### src/rtl/video_timing_output_pkg.sv
// Shared types and default System86 raster constants for the video timing/output block.
package video_timing_output_pkg;

  localparam int CNT_W = 9;

  localparam int DEF_H_TOTAL  = 384;
  localparam int DEF_H_ACTIVE = 288;
  localparam int DEF_HS_START = 304;
  localparam int DEF_HS_WIDTH = 32;
  localparam int DEF_V_TOTAL  = 264;
  localparam int DEF_V_ACTIVE = 224;
  localparam int DEF_VS_START = 240;
  localparam int DEF_VS_WIDTH = 3;

  typedef logic [CNT_W-1:0] cnt_t;

  typedef struct packed {
    logic active;
    logic hs;
    logic vs;
  } raw_t;

  localparam int RAW_W = $bits(raw_t);

  function automatic logic in_window(cnt_t c, int start, int width);
    return (int'(c) >= start) && (int'(c) < start + width);
  endfunction

endpackage

### src/rtl/video_timing_output_if.sv
// Video path bundle: CLUT colour in, raster counters and DAC/monitor signals out.
interface video_timing_output_if;
  import video_timing_output_pkg::*;

  logic [3:0] R, G, B;
  cnt_t       HCNT, VCNT;
  logic [3:0] R_OUT, G_OUT, B_OUT;
  logic       BLANK_N, HSYNC_N, VSYNC_N, VBLANK_IRQ;

  modport master (
    input  R, G, B,
    output HCNT, VCNT, R_OUT, G_OUT, B_OUT, BLANK_N, HSYNC_N, VSYNC_N, VBLANK_IRQ
  );

  modport slave (
    output R, G, B,
    input  HCNT, VCNT, R_OUT, G_OUT, B_OUT, BLANK_N, HSYNC_N, VSYNC_N, VBLANK_IRQ
  );

endinterface

### src/rtl/video_delay_line.sv
// N-stage, W-bit shift register with async active-low clear (N >= 1).
module video_delay_line #(
  parameter int N = 1,
  parameter int W = 1
) (
  input  logic         clk_i,
  input  logic         rst_n_i,
  input  logic [W-1:0] d_i,
  output logic [W-1:0] q_o
);

  logic [N-1:0][W-1:0] stage_q;

  always_ff @(posedge clk_i or negedge rst_n_i) begin
    if (!rst_n_i) begin
      stage_q <= '0;
    end else begin
      stage_q[0] <= d_i;
      for (int i = 1; i < N; i++) stage_q[i] <= stage_q[i-1];
    end
  end

  assign q_o = stage_q[N-1];

endmodule

### src/rtl/video_timing_output.sv
// Raster counters, sync/blank generation and the final blank-gated RGB register.
module video_timing_output
  import video_timing_output_pkg::*;
#(
  parameter int H_TOTAL    = DEF_H_TOTAL,
  parameter int H_ACTIVE   = DEF_H_ACTIVE,
  parameter int HS_START   = DEF_HS_START,
  parameter int HS_WIDTH   = DEF_HS_WIDTH,
  parameter int V_TOTAL    = DEF_V_TOTAL,
  parameter int V_ACTIVE   = DEF_V_ACTIVE,
  parameter int VS_START   = DEF_VS_START,
  parameter int VS_WIDTH   = DEF_VS_WIDTH,
  parameter int PIPE_DELAY = 2
) (
  input  logic                  CLK_6M,
  input  logic                  CLR,
  video_timing_output_if.master vid
);

  cnt_t       hcnt_q, hcnt_d, vcnt_q, vcnt_d;
  logic       h_wrap, v_wrap, irq_d, irq_q;
  raw_t       raw_now, raw_dly;
  logic [11:0] rgb_q;
  logic       blank_n_q, hsync_n_q, vsync_n_q;

  always_comb begin
    h_wrap = (hcnt_q == cnt_t'(H_TOTAL - 1));
    v_wrap = (vcnt_q == cnt_t'(V_TOTAL - 1));
    hcnt_d = h_wrap ? '0 : hcnt_q + cnt_t'(1);
    vcnt_d = vcnt_q;
    if (h_wrap) vcnt_d = v_wrap ? '0 : vcnt_q + cnt_t'(1);
    // Fires on the edge that lands on (0, V_ACTIVE), so the pulse covers that clock.
    irq_d  = h_wrap && (vcnt_d == cnt_t'(V_ACTIVE));
  end

  always_comb begin
    raw_now        = '0;
    raw_now.active = (int'(hcnt_q) < H_ACTIVE) && (int'(vcnt_q) < V_ACTIVE);
    raw_now.hs     = in_window(hcnt_q, HS_START, HS_WIDTH);
    raw_now.vs     = in_window(vcnt_q, VS_START, VS_WIDTH);
  end

  // The output register supplies the final clock of latency; the line covers the rest.
  generate
    if (PIPE_DELAY > 1) begin : g_dly
      video_delay_line #(.N(PIPE_DELAY - 1), .W(RAW_W)) u_dly (
        .clk_i   (CLK_6M),
        .rst_n_i (CLR),
        .d_i     (raw_now),
        .q_o     (raw_dly)
      );
    end else begin : g_nodly
      assign raw_dly = raw_now;
    end
  endgenerate

  always_ff @(posedge CLK_6M or negedge CLR) begin
    if (!CLR) begin
      hcnt_q    <= '0;
      vcnt_q    <= '0;
      irq_q     <= 1'b0;
      rgb_q     <= '0;
      blank_n_q <= 1'b0;
      hsync_n_q <= 1'b1;
      vsync_n_q <= 1'b1;
    end else begin
      hcnt_q    <= hcnt_d;
      vcnt_q    <= vcnt_d;
      irq_q     <= irq_d;
      rgb_q     <= raw_dly.active ? {vid.R, vid.G, vid.B} : 12'h000;
      blank_n_q <= raw_dly.active;
      hsync_n_q <= ~raw_dly.hs;
      vsync_n_q <= ~raw_dly.vs;
    end
  end

  assign vid.HCNT       = hcnt_q;
  assign vid.VCNT       = vcnt_q;
  assign vid.R_OUT      = rgb_q[11:8];
  assign vid.G_OUT      = rgb_q[7:4];
  assign vid.B_OUT      = rgb_q[3:0];
  assign vid.BLANK_N    = blank_n_q;
  assign vid.HSYNC_N    = hsync_n_q;
  assign vid.VSYNC_N    = vsync_n_q;
  assign vid.VBLANK_IRQ = irq_q;

endmodule

### src/flat_wrapper.sv
// flat-port wrapper written by rule: the top's interface ports become plain ports
module video_timing_output_flat import video_timing_output_pkg::*;
#(
  parameter int H_TOTAL    = DEF_H_TOTAL,
  parameter int H_ACTIVE   = DEF_H_ACTIVE,
  parameter int HS_START   = DEF_HS_START,
  parameter int HS_WIDTH   = DEF_HS_WIDTH,
  parameter int V_TOTAL    = DEF_V_TOTAL,
  parameter int V_ACTIVE   = DEF_V_ACTIVE,
  parameter int VS_START   = DEF_VS_START,
  parameter int VS_WIDTH   = DEF_VS_WIDTH,
  parameter int PIPE_DELAY = 2
)
  (CLK_6M, CLR, vid_R, vid_G, vid_B, vid_HCNT, vid_VCNT, vid_R_OUT, vid_G_OUT, vid_B_OUT, vid_BLANK_N, vid_HSYNC_N, vid_VSYNC_N, vid_VBLANK_IRQ);
  video_timing_output_if vid_i ();
  input  logic CLK_6M;
  input  logic CLR;
  input wire logic [$bits(vid_i.R)-1:0] vid_R;
  input wire logic [$bits(vid_i.G)-1:0] vid_G;
  input wire logic [$bits(vid_i.B)-1:0] vid_B;
  output wire logic [$bits(vid_i.HCNT)-1:0] vid_HCNT;
  output wire logic [$bits(vid_i.VCNT)-1:0] vid_VCNT;
  output wire logic [$bits(vid_i.R_OUT)-1:0] vid_R_OUT;
  output wire logic [$bits(vid_i.G_OUT)-1:0] vid_G_OUT;
  output wire logic [$bits(vid_i.B_OUT)-1:0] vid_B_OUT;
  output wire logic [$bits(vid_i.BLANK_N)-1:0] vid_BLANK_N;
  output wire logic [$bits(vid_i.HSYNC_N)-1:0] vid_HSYNC_N;
  output wire logic [$bits(vid_i.VSYNC_N)-1:0] vid_VSYNC_N;
  output wire logic [$bits(vid_i.VBLANK_IRQ)-1:0] vid_VBLANK_IRQ;
  assign vid_i.R = vid_R;
  assign vid_i.G = vid_G;
  assign vid_i.B = vid_B;
  assign vid_HCNT = vid_i.HCNT;
  assign vid_VCNT = vid_i.VCNT;
  assign vid_R_OUT = vid_i.R_OUT;
  assign vid_G_OUT = vid_i.G_OUT;
  assign vid_B_OUT = vid_i.B_OUT;
  assign vid_BLANK_N = vid_i.BLANK_N;
  assign vid_HSYNC_N = vid_i.HSYNC_N;
  assign vid_VSYNC_N = vid_i.VSYNC_N;
  assign vid_VBLANK_IRQ = vid_i.VBLANK_IRQ;
  video_timing_output #(.H_TOTAL(H_TOTAL), .H_ACTIVE(H_ACTIVE), .HS_START(HS_START), .HS_WIDTH(HS_WIDTH), .V_TOTAL(V_TOTAL), .V_ACTIVE(V_ACTIVE), .VS_START(VS_START), .VS_WIDTH(VS_WIDTH), .PIPE_DELAY(PIPE_DELAY)) u_core (.CLK_6M(CLK_6M), .CLR(CLR), .vid(vid_i));
endmodule
### config.mk
export PLATFORM = ihp-sg13g2
export DESIGN_NAME = video_timing_output_flat
export DESIGN_NICKNAME = d
export VERILOG_FILES = /design/src/rtl/video_timing_output_pkg.sv /design/src/rtl/video_timing_output_if.sv /design/src/rtl/video_delay_line.sv /design/src/rtl/video_timing_output.sv /design/src/flat_wrapper.sv
export SDC_FILE = /design/constraint.sdc
export NUM_CORES = 1
export LEC_CHECK = 0
export BUFFER_PORTS_ARGS = -buffer_cell sg13g2_buf_2
export CAP_MARGIN = 10
export CORE_MARGIN = 20
export CORE_UTILIZATION = 40
export CTS_CLUSTER_DIAMETER = 50
export CTS_CLUSTER_SIZE = 7
export DETAILED_ROUTE_END_ITERATION = 10
export GPL_ROUTABILITY_DRIVEN = 0
export PLACE_DENSITY = 0.66
export SYNTH_ARGS = -nofsm -noshare
export SYNTH_HDL_FRONTEND = slang
export SYNTH_SLANG_ARGS = --single-unit
### constraint.sdc
create_clock -name CLK_6M -period 1.3 [get_ports CLK_6M]
set_input_delay 0.065 -clock CLK_6M [delete_from_list [all_inputs] [get_ports CLK_6M]]
set_output_delay 0.065 -clock CLK_6M [all_outputs]
set_load 0.02 [all_outputs]
==> results.sh, run 1 <==
export IMPL_layout_drive_gt1_share_pct=30.4
export IMPL_p_int_mw=1.83
export IMPL_rsz0062_at_grt="no"
export IMPL_skew_ps=3.06
export IMPL_htree_num_levels=3
export IMPL_p_leak_nw=189
export IMPL_slowest_stage="or4_2"
export IMPL_critical_path_class="register to register"
export IMPL_drtIter0Drc=44
export IMPL_fin_nets=207
export IMPL_n_antenna_cell=0
export IMPL_ioPinCount=48
export IMPL_start_util_pct=43.0
export IMPL_dpl_instance_area_sq_mm=0.00308
export IMPL_synthesis_area_sq_mm=0.00261
export IMPL_die_area_sq_mm=0.0146
export IMPL_rows=20
export IMPL_synthesis_nets=130
export IMPL_netSwitchingPower_mw=0.285
export IMPL_synth_seq_cells=37
export IMPL_drv_fanout=0
export IMPL_post_place_ws_ps=116
export IMPL_dp_final_hpwl_microns=3530
export IMPL_arrival_ps=1180
export IMPL_tap_cells=0
export IMPL_cts_tree="done"
export IMPL_ir_drop_mv=2.61
export IMPL_maxCapViolations=0
export IMPL_clock_root_buffer="buf_4"
export IMPL_grt_pass1_wl_microns=7290
export IMPL_drv_slew=0
export IMPL_netSwitchingFraction_pct=13.5
export IMPL_fin_util_pct=56.7
export IMPL_drc_errors=0
export IMPL_dp_cells=169
export IMPL_routed_wl_microns=4670
export IMPL_max_stage_delay_ps=270
export IMPL_crit_fanout=6
export IMPL_hp_class="primary input to asynchronous set/reset pin"
export IMPL_final_min_clock_period_ps=1080
export IMPL_vias_per_cell=5.34
export IMPL_antenna_found_initial=0
export IMPL_synth_area_top_cells="dfrbpq_1, xnor2_1, and2_1"
export IMPL_synthFlopType="dfrbpq_1"
export IMPL_power_total_mw=2.11
export IMPL_path_clk_slew_ps=40
export IMPL_power_density_mw_per_mm2=615
export IMPL_required_ps=1400
export IMPL_power_frac_comb_pct=4.0
export IMPL_stdcell_count=194
export IMPL_clk_insertion_delay_late_ps=220
export IMPL_synth_cell_type_count=23
export IMPL_die_w_microns=121
export IMPL_status="completed"
export IMPL_post_route_period_util_pct=82.9
export IMPL_final_cell_area_sq_mm=0.00343
export IMPL_grt_ovfl_total=0
export IMPL_first_global_vias=1104
export IMPL_syn_avg_cell_area_sq_um=22.5
export IMPL_clock_sinks=37
export IMPL_port_buffers=47
export IMPL_synth_common_cells="dfrbpq_1, and2_1, xnor2_1"
export IMPL_synth_top_area_share_pct=69.5
export IMPL_cp_end_kind="register"
export IMPL_cts_resized=0
export IMPL_synth_most_common_cell="dfrbpq_1"
export IMPL_setup_viol=0
export IMPL_finalHoldViolations=0
export IMPL_dr_pass1_iters=4
export IMPL_whs_ps=78.8
export IMPL_num_fill_cells=307
export IMPL_power_frac_seq_pct=72.1
export IMPL_core_sq_mm=0.00606
export IMPL_worstPathCellList="nand4_1 -> buf_4 -> or4_2 -> nor3_1 -> a21o_1"
export IMPL_max_slew_margin_rel_pct=91.3
export IMPL_fp_dieH_microns=121
export IMPL_fin_ws_ps=223
export IMPL_cp_start_kind="register"
export IMPL_tns_ps=0
export IMPL_avgRoutedWirePerCell_microns=24.1
export IMPL_grt_start_max_net_pins=9
export IMPL_synth_seq_area_share_pct=69.5
export IMPL_clock_fmax_mhz=928
export IMPL_dr_total_vias=1035
export IMPL_yosys_warnings=1
export IMPL_seqCellArea_sq_mm=0.00181
export IMPL_numCtsBuffers=9
export IMPL_tightest_slew_ps=219
export IMPL_area_growth_pct=31.7
export IMPL_synthCells=116
export IMPL_clockPowerShare_pct=23.8
export IMPL_multiInputGateArea_sq_um=749
export IMPL_grt_util_all_layers_pct=4.68
export IMPL_clockBufferDepth=2
export IMPL_yosysTopAreaCell="dfrbpq_1"
export IMPL_ant_nets=0
==> cell families after synthesis <==
group | share of synthesized area (%)
XOR/XNOR | 7.24
AO/OA/AOI/OAI | 2.50
buffers and inverters | 1.74
flip-flops | 69.5
AND/OR/NAND/NOR | 17.6
multiplexers | 1.39
==> sequential cells by signal, indices dropped and copies added, names as in the netlist <==
register                count
u_core.rgb_q               12
u_core.vid.VBLANK_IRQ       1
u_core.vid.BLANK_N          1
u_core.vid.VCNT             9
u_core.g_dly.u_dly.q_o      3
u_core.vid.VSYNC_N          1
u_core.vid.HSYNC_N          1
u_core.vid.HCNT             9
==> metal layers <==
layer / global-route usage, % / wire (microns)
Metal2: 11.1 / 2350
Metal4: 0 / 23
Metal5: 0 / 0
Metal3: 7.96 / 2300
==> cell type report <==
cell class,instances,share of cell area (%)
sequential,37,52.8
clock buffer,9,3.80
inverter,7,1.11
multi-input combinational,71,21.8
clock inverter,3,0.475
timing repair buffer,67,20.0
==> power groups by stage <==
stage,Clock (mW),Sequential [mW],Combinational [mW]
after global placement,0,1.54,0.0629
after CTS,0.523,1.52,0.0856
after detailed placement,0,1.54,0.0634
after floorplan,0,1.55,0.00730
final,0.504,1.52,0.0850
after global routing,0.559,1.52,0.0915
==> cells in the final DEF, fill, tap and decap left out, types with 2 or more instances in the layout <==
master         count
buf_2             47
dfrbpq_1          37
nor2_1             8
inv_1             10
o21ai_1            3
xnor2_1           10
nand3_1            6
nor3_1             2
nor4_1             2
buf_1              7
nand4_1            4
nand2_1            8
dlygate4sd3_1     12
mux2_1             2
and2_1            14
xor2_1             3
buf_4             10
==> what timing repair did <==
item	4_1_cts	5_1_grt
setup buffers	0	1
endpoints found under the setup margin	0	4
hold endpoints to repair	12	0
hold buffers	12	0
==> critical path: cells and delay by family, from the launching register on <==
kind                   cells  cell delay [ps]
AND/OR/NAND/NOR            3              500
flip-flops                 1              240
AO/OA/AOI/OAI              1               90
buffers and inverters      1              120
==> worst paths after layout <==
check | from | to | slack [ps] | cells past startpoint
worst max-delay path | u_core.vid.HCNT[0]$_DFF_PN0_ | u_core.vid.VCNT[3]$_DFF_PN0_ | 220 | 5
worst min-delay path | CLR | u_core.vid.VBLANK_IRQ$_DFF_PN0_ | 80 | 1
worst max register to register | u_core.vid.HCNT[0]$_DFF_PN0_ | u_core.vid.VCNT[3]$_DFF_PN0_ | 220 | 5
worst min register to register | u_core.g_dly.u_dly.q_o[1]$_DFF_PN0_ | u_core.vid.HSYNC_N$_DFF_PN1_ | 200 | 0
max in group asynchronous | CLR | u_core.rgb_q[2]$_DFF_PN0_ | 930 | 2
min in group CLK_6M | u_core.g_dly.u_dly.q_o[1]$_DFF_PN0_ | u_core.vid.HSYNC_N$_DFF_PN1_ | 200 | 0
No activity file was read; power rests on OpenSTA's default activity.
==> inputs of run 2 (changes only) <==
--- a/config.mk
+++ b/config.mk
@@ -5,6 +5,7 @@
 export SDC_FILE = /design/constraint.sdc
 export NUM_CORES = 1
 export LEC_CHECK = 0
+export ABC_AREA = 1
 export BUFFER_PORTS_ARGS = -buffer_cell sg13g2_buf_2
 export CAP_MARGIN = 10
 export CORE_MARGIN = 20
@@ -13,7 +14,7 @@
 export CTS_CLUSTER_SIZE = 7
 export DETAILED_ROUTE_END_ITERATION = 10
 export GPL_ROUTABILITY_DRIVEN = 0
-export PLACE_DENSITY = 0.66
+export PLACE_DENSITY = 0.65
 export SYNTH_ARGS = -nofsm -noshare
 export SYNTH_HDL_FRONTEND = slang
 export SYNTH_SLANG_ARGS = --single-unit
==> constraint.sdc (replaced) <==
create_clock -name CLK_6M -period 1 [get_ports CLK_6M]
set_input_delay 0.05 -clock CLK_6M [delete_from_list [all_inputs] [get_ports CLK_6M]]
set_output_delay 0.05 -clock CLK_6M [all_outputs]
set_load 0.02 [all_outputs]
==> results.sh, run 2 <==
export IMPL_vias_per_cell=4.97
export IMPL_clock_fmax_mhz=749
export IMPL_dp_cells=237
export IMPL_drc_errors=0
export IMPL_synthesis_area_sq_mm=0.00270
export IMPL_core_sq_mm=0.00648
export IMPL_synthMuxAreaShare_pct=0
export IMPL_die_area_sq_mm=0.0149
export IMPL_synth_area_top_cells="dfrbpq_1, inv_1, nand2_1"
export IMPL_die_w_microns=122
export IMPL_setup_viol=13
export IMPL_rsz0062_at_grt="yes"
export IMPL_synth_cell_type_count=18
export IMPL_tap_cells=0
export IMPL_fin_ws_ps=-336
export IMPL_grt_util_all_layers_pct=6.05
export IMPL_final_cell_mix="buf_2, buf_1, inv_1, dfrbpq_1, nand2_1"
export IMPL_layout_drive_gt1_share_pct=33.3
export IMPL_synthesis_nets=162
export IMPL_synth_seq_area_share_pct=67.2
export IMPL_yosys_area_share_simple_pct=17.1
export IMPL_max_slew_margin_rel_pct=90.8
export IMPL_status="finished with violations"
export IMPL_dr_pass1_iters=5
export IMPL_synth_comb_area_leader="simple AND/OR/NAND/NOR gates"
export IMPL_dp_final_hpwl_microns=4150
export IMPL_htree_num_levels=3
export IMPL_synth_most_common_cell="inv_1"
export IMPL_synth_compound_area_share_pct=3.50
export IMPL_skew_ps=6.57
export IMPL_critical_path_class="register to register"
export IMPL_grt_start_max_net_pins=9
export IMPL_ant_nets=0
export IMPL_rows=21
export IMPL_grt_ovfl_total=0
export IMPL_cp_end_kind="register"
export IMPL_cts_tree="done"
export IMPL_rrSetupSlack_ps=-340
export IMPL_drtIter0Drc=64
export IMPL_tightest_slew_ps=231
export IMPL_clock_root_buffer="buf_4"
export IMPL_clock_sinks=37
export IMPL_hp_class="primary input to asynchronous set/reset pin"
export IMPL_synthFlopType="dfrbpq_1"
export IMPL_grt_pass1_wl_microns=9410
export IMPL_synth_common_cells="inv_1, dfrbpq_1, nand2_1"
export IMPL_ioPinCount=48
export IMPL_crit_fanout=4
export IMPL_drv_fanout=0
export IMPL_finalHoldViolations=0
export IMPL_maxCapViolations=0
export IMPL_syn_avg_cell_area_sq_um=18.2
export IMPL_synthCells=148
export IMPL_final_cell_area_sq_mm=0.00405
export IMPL_post_route_period_util_pct=134
export IMPL_arrival_ps=1440
export IMPL_worst_r2r_path_depth=11
export IMPL_area_growth_pct=50.0
export IMPL_max_stage_delay_ps=190
export IMPL_cp_common_cell="nor2_2"
export IMPL_largest_reg_flops=12
export IMPL_slowest_stage="dfrbpq_1"
export IMPL_cp_start_kind="register"
export IMPL_path_clk_slew_ps=50
export IMPL_r2r_end="u_core.vid.VBLANK_IRQ$_DFF_PN0_"
export IMPL_synth_top_area_share_pct=67.2
export IMPL_final_min_clock_period_ps=1340
export IMPL_ir_drop_mv=4.05
export IMPL_fin_nets=288
export IMPL_layout_commonest_cell="buf_2"
export IMPL_routed_wl_microns=6030
export IMPL_synthXorXnorAreaFrac_pct=4.30
export IMPL_synth_seq_cells=37
export IMPL_numCtsBuffers=9
export IMPL_n_antenna_cell=0
export IMPL_yosysTopAreaCell="dfrbpq_1"
export IMPL_clockBufferDepth=2
export IMPL_avgRoutedWirePerCell_microns=21.6
export IMPL_dr_total_vias=1388
export IMPL_stdcell_count=279
export IMPL_yosys_warnings=1
export IMPL_fp_dieH_microns=122
export IMPL_reg2reg_from="u_core.vid.HCNT[7]$_DFF_PN0_"
export IMPL_drv_slew=0
export IMPL_p_leak_nw=180
export IMPL_required_ps=1110
export IMPL_largest_register="u_core.rgb_q"
export IMPL_clk_insertion_delay_late_ps=230
export IMPL_start_util_pct=41.7
export IMPL_worstPathCellList="inv_2 -> nand3_1 -> nor2_2 -> nand4_1 -> buf_1 -> nor3_2 -> buf_2 -> xnor2_1 -> nor2_2 -> nand2_1 -> nor2b_1"
export IMPL_first_global_vias=1469
export IMPL_power_density_mw_per_mm2=702
export IMPL_violations="setup timing"
export IMPL_antenna_found_initial=0
export IMPL_dpl_instance_area_sq_mm=0.00346
export IMPL_port_buffers=47
## run 2: area by class of cell
cell class                      count  area, sq um
Clock inverter                      3         16.3
Sequential cell                    37         1820
Fill cell                         338         2430
Multi-Input combinational cell     72          748
Inverter                           38          221
Timing Repair Buffer              116         1080
Clock buffer                       13          160
## run 2: how the worst max path moves through the flow
| stage | startpoint | to | slack (ps) | cells after the start |
|---|---|---|---|---|
| floorplan | u_core.vid.HCNT[0]$_DFF_PN0_ | u_core.vid.VBLANK_IRQ$_DFF_PN0_ | -400 | 7 |
| finish | u_core.vid.HCNT[7]$_DFF_PN0_ | u_core.vid.VBLANK_IRQ$_DFF_PN0_ | -340 | 11 |
| global placement | u_core.vid.HCNT[0]$_DFF_PN0_ | u_core.vid.VBLANK_IRQ$_DFF_PN0_ | -180 | 11 |
| detailed placement | u_core.vid.HCNT[7]$_DFF_PN0_ | u_core.vid.VBLANK_IRQ$_DFF_PN0_ | -300 | 12 |
| global route | u_core.vid.HCNT[2]$_DFF_PN0_ | u_core.vid.VBLANK_IRQ$_DFF_PN0_ | -480 | 10 |
| CTS | u_core.vid.HCNT[7]$_DFF_PN0_ | u_core.vid.VBLANK_IRQ$_DFF_PN0_ | -290 | 11 |
## run 2: kinds of logic after synthesis
logic type | after synthesis
buffers and inverters | 39
DFF | 37
and+or+nand+nor | 54
xor gates and xnor gates | 8
AOI/OAI and AO/OA | 10
## run 2: timing repair
action                                 CTS  global route
pin swaps                                6            14
endpoints found under the hold margin   12             0
setup endpoints to repair                9            15
gates resized for setup                  7            22
hold buffers                            12             0
setup buffers                           22            13
## run 2: critical path: cells and delay by family, from the launching register on
| kind | cells | cell delay, ps |
|---|---|---|
| xor+xnor | 1 | 100 |
| buf+inv | 3 | 270 |
| flops | 1 | 190 |
| simple gates | 7 | 670 |
## run 2: per-stage QoR
stage | TNS [ps] | worst slack, ps | util, % | total power [mW] | hold slack [ps]
3_5_place_dp | -1320 | -298 | 53.4 | 2.09 | 186
4_1_cts | -2460 | -288 | 61.6 | 2.85 | 26.3
3_3_place_gp | -787 | -184 | 53.4 | 2.09 | 187
5_1_grt | -3870 | -475 | 62.5 | 2.91 | 11.0
2_1_floorplan | -1960 | -399 | - | 2.03 | 129
6_report | -2190 | -336 | 62.5 | 2.84 | 32.0
## run 2: metal layers
| metal | global-route usage (%) | share of wire (%) | wire, microns | vias up |
|---|---|---|---|---|
| Metal5 | 0 | 0 | 0 | - |
| Metal4 | 0.749 | 2.6 | 156 | 0 |
| Metal3 | 8.51 | 42 | 2560 | 35 |
| Metal2 | 16.0 | 55 | 3320 | 614 |
| Metal1 | - | - | - | 739 |
## run 2: power breakdown
part / switching (mW) / total (mW) / internal, mW
Combinational: 0.0556 / 0.116 / 0.0600
Clock: 0.358 / 0.742 / 0.383
Sequential: 0.00414 / 1.98 / 1.98
==> inputs of run 3 (changes only) <==
--- a/config.mk
+++ b/config.mk
@@ -10,6 +10,7 @@
 export CAP_MARGIN = 10
 export CORE_MARGIN = 20
 export CORE_UTILIZATION = 40
+export CTS_BUF_LIST = sg13g2_buf_8
 export CTS_CLUSTER_DIAMETER = 50
 export CTS_CLUSTER_SIZE = 7
 export DETAILED_ROUTE_END_ITERATION = 10
==> results.sh, run 3 (same netlist as run 2, synthesis figures left out) <==
export IMPL_status="finished with violations"
export IMPL_violations="setup timing"
export IMPL_area_growth_pct=44.3
export IMPL_drv_fanout=0
export IMPL_grt_pass1_wl_microns=8700
export IMPL_largest_reg_flops=12
export IMPL_drv_slew=0
export IMPL_grt_util_all_layers_pct=5.49
export IMPL_avgRoutedWirePerCell_microns=20.6
export IMPL_clock_sinks=37
export IMPL_cp_end_kind="register"
export IMPL_numCtsBuffers=9
export IMPL_p_leak_nw=187
export IMPL_dr_pass1_iters=4
export IMPL_clockBufferDepth=2
export IMPL_routed_wl_microns=5540
export IMPL_rows=21
export IMPL_drtIter0Drc=82
export IMPL_die_w_microns=122
export IMPL_power_density_mw_per_mm2=812
export IMPL_die_area_sq_mm=0.0149
export IMPL_fin_ws_ps=-280
export IMPL_crit_fanout=4
export IMPL_max_slew_margin_rel_pct=90.4
export IMPL_max_stage_delay_ps=180
export IMPL_core_sq_mm=0.00648
export IMPL_seqCellArea_sq_mm=0.00182
export IMPL_hp_class="primary input to register"
export IMPL_tightest_slew_ps=240
export IMPL_worstPathCellList="nand3_1 -> nor3_2 -> nand4_1 -> buf_1 -> nor3_2 -> buf_2 -> xnor2_1 -> nor2_1 -> nand2_1 -> nor2b_1"
export IMPL_tap_cells=0
export IMPL_clock_fmax_mhz=781
export IMPL_clk_insertion_delay_late_ps=170
export IMPL_ant_nets=0
export IMPL_layout_commonest_cell="buf_1"
export IMPL_skew_ps=2.69
export IMPL_cp_start_kind="register"
export IMPL_dp_final_hpwl_microns=4150
export IMPL_post_route_period_util_pct=128
export IMPL_fin_nets=278
export IMPL_critical_path_class="register to register"
export IMPL_grt_start_max_net_pins=9
export IMPL_path_clk_slew_ps=30
export IMPL_fin_util_pct=60.1
export IMPL_cp_common_cell="nor3_2"
export IMPL_first_global_vias=1414
export IMPL_cts_tree="done"
export IMPL_final_min_clock_period_ps=1280
export IMPL_layout_drive_gt1_share_pct=31.2
export IMPL_wl_metal4_microns=174
export IMPL_ctsHoldBuffers=0
export IMPL_setup_viol=10
export IMPL_fp_dieH_microns=122
export IMPL_vias_per_cell=5.01
export IMPL_largest_register="u_core.rgb_q"
export IMPL_ioPinCount=48
export IMPL_required_ps=1040
export IMPL_wl_metal3_microns=2510
export IMPL_slowest_stage="dfrbpq_2"
export IMPL_final_cell_mix="buf_1, buf_2, inv_1, dfrbpq_1, nand2_1"
export IMPL_n_antenna_cell=0
export IMPL_port_buffers=47
export IMPL_num_fill_cells=346
export IMPL_drc_errors=0
export IMPL_drt_metal2_wl_microns=2850
export IMPL_power_total_mw=3.16
export IMPL_multiInputGateArea_sq_um=729
export IMPL_antenna_found_initial=0
export IMPL_ir_drop_mv=7.73
export IMPL_tns_ps=-1620
export IMPL_clock_root_buffer="buf_8"
export IMPL_maxCapViolations=0
export IMPL_finalHoldViolations=0
export IMPL_grt_ovfl_total=0
export IMPL_dr_total_vias=1348
export IMPL_arrival_ps=1320
export IMPL_htree_num_levels=3
export IMPL_start_util_pct=41.7
export IMPL_rsz0062_at_grt="yes"
==> run 3: changes by cell type in the layout (fill, tap and decap cells not counted), sizes merged <==
cell / before / now
buf: 117 / 115
dlygate4sd3: 12 / 0
inv: 41 / 45
==> run 3: metrics by stage <==
step	instances	hold WS (ps)	setup slack, ps	area (sq um)
CTS	273	20.1	-280	3870
global route	269	21.3	-459	3890
global placement	237	187	-184	3460
detailed placement	237	186	-298	3460
finish	269	27.8	-280	3890
floorplan	148	129	-399	2720
==> run 3: power breakdown <==
group	total, mW	internal, mW	switching [mW]
Clock	1.09	0.681	0.405
Sequential	1.99	1.99	0.00352
Combinational	0.0850	0.0349	0.0500
Total	3.16	2.70	0.458
==> run 3: area by class of cell <==
cell class | count | share of cell area (%)
flip-flops and latches | 37 | 46.7
repair buffers | 106 | 22.6
multi-input cells | 72 | 18.7
inverters | 38 | 5.50
clock buffers | 9 | 5.45
clock inverters | 7 | 0.979
==> run 3: worst paths after layout <==
kind	start	cells past startpoint	slack, ps	end
max in group asynchronous	CLR	3	550	u_core.vid.HCNT[0]$_DFF_PN0_
setup / recovery	u_core.vid.HCNT[0]$_DFF_PN0_	10	-280	u_core.vid.VBLANK_IRQ$_DFF_PN0_
min in group asynchronous	CLR	1	90	u_core.rgb_q[11]$_DFF_PN0_
hold / removal	vid_R[2]	3	30	u_core.rgb_q[10]$_DFF_PN0_
setup reg to reg	u_core.vid.HCNT[0]$_DFF_PN0_	10	-280	u_core.vid.VBLANK_IRQ$_DFF_PN0_
hold reg to reg	u_core.g_dly.u_dly.q_o[1]$_DFF_PN0_	0	190	u_core.vid.HSYNC_N$_DFF_PN1_
==> run 3: routing by layer <==
layer   part of all wire (%)  track usage [%]
Metal2                    52             13.5
Metal3                    45             8.44
Metal4                   3.1            0.717
Metal5                     0                0
==> run 3: what timing repair did <==
item,CTS,global route
gates cloned,0,0
resized for setup,7,11
pin swaps,6,3
setup endpoints to repair,9,15
setup buffers,22,11
==> run 3: worst max-delay path: cells and delay by family, from the launching register on <==
| kind | cells | cell delay, ps |
|---|---|---|
| and+or+nand+nor | 7 | 680 |
| DFF | 1 | 180 |
| xor gates and xnor gates | 1 | 80 |
| buffers and inverters | 2 | 230 |
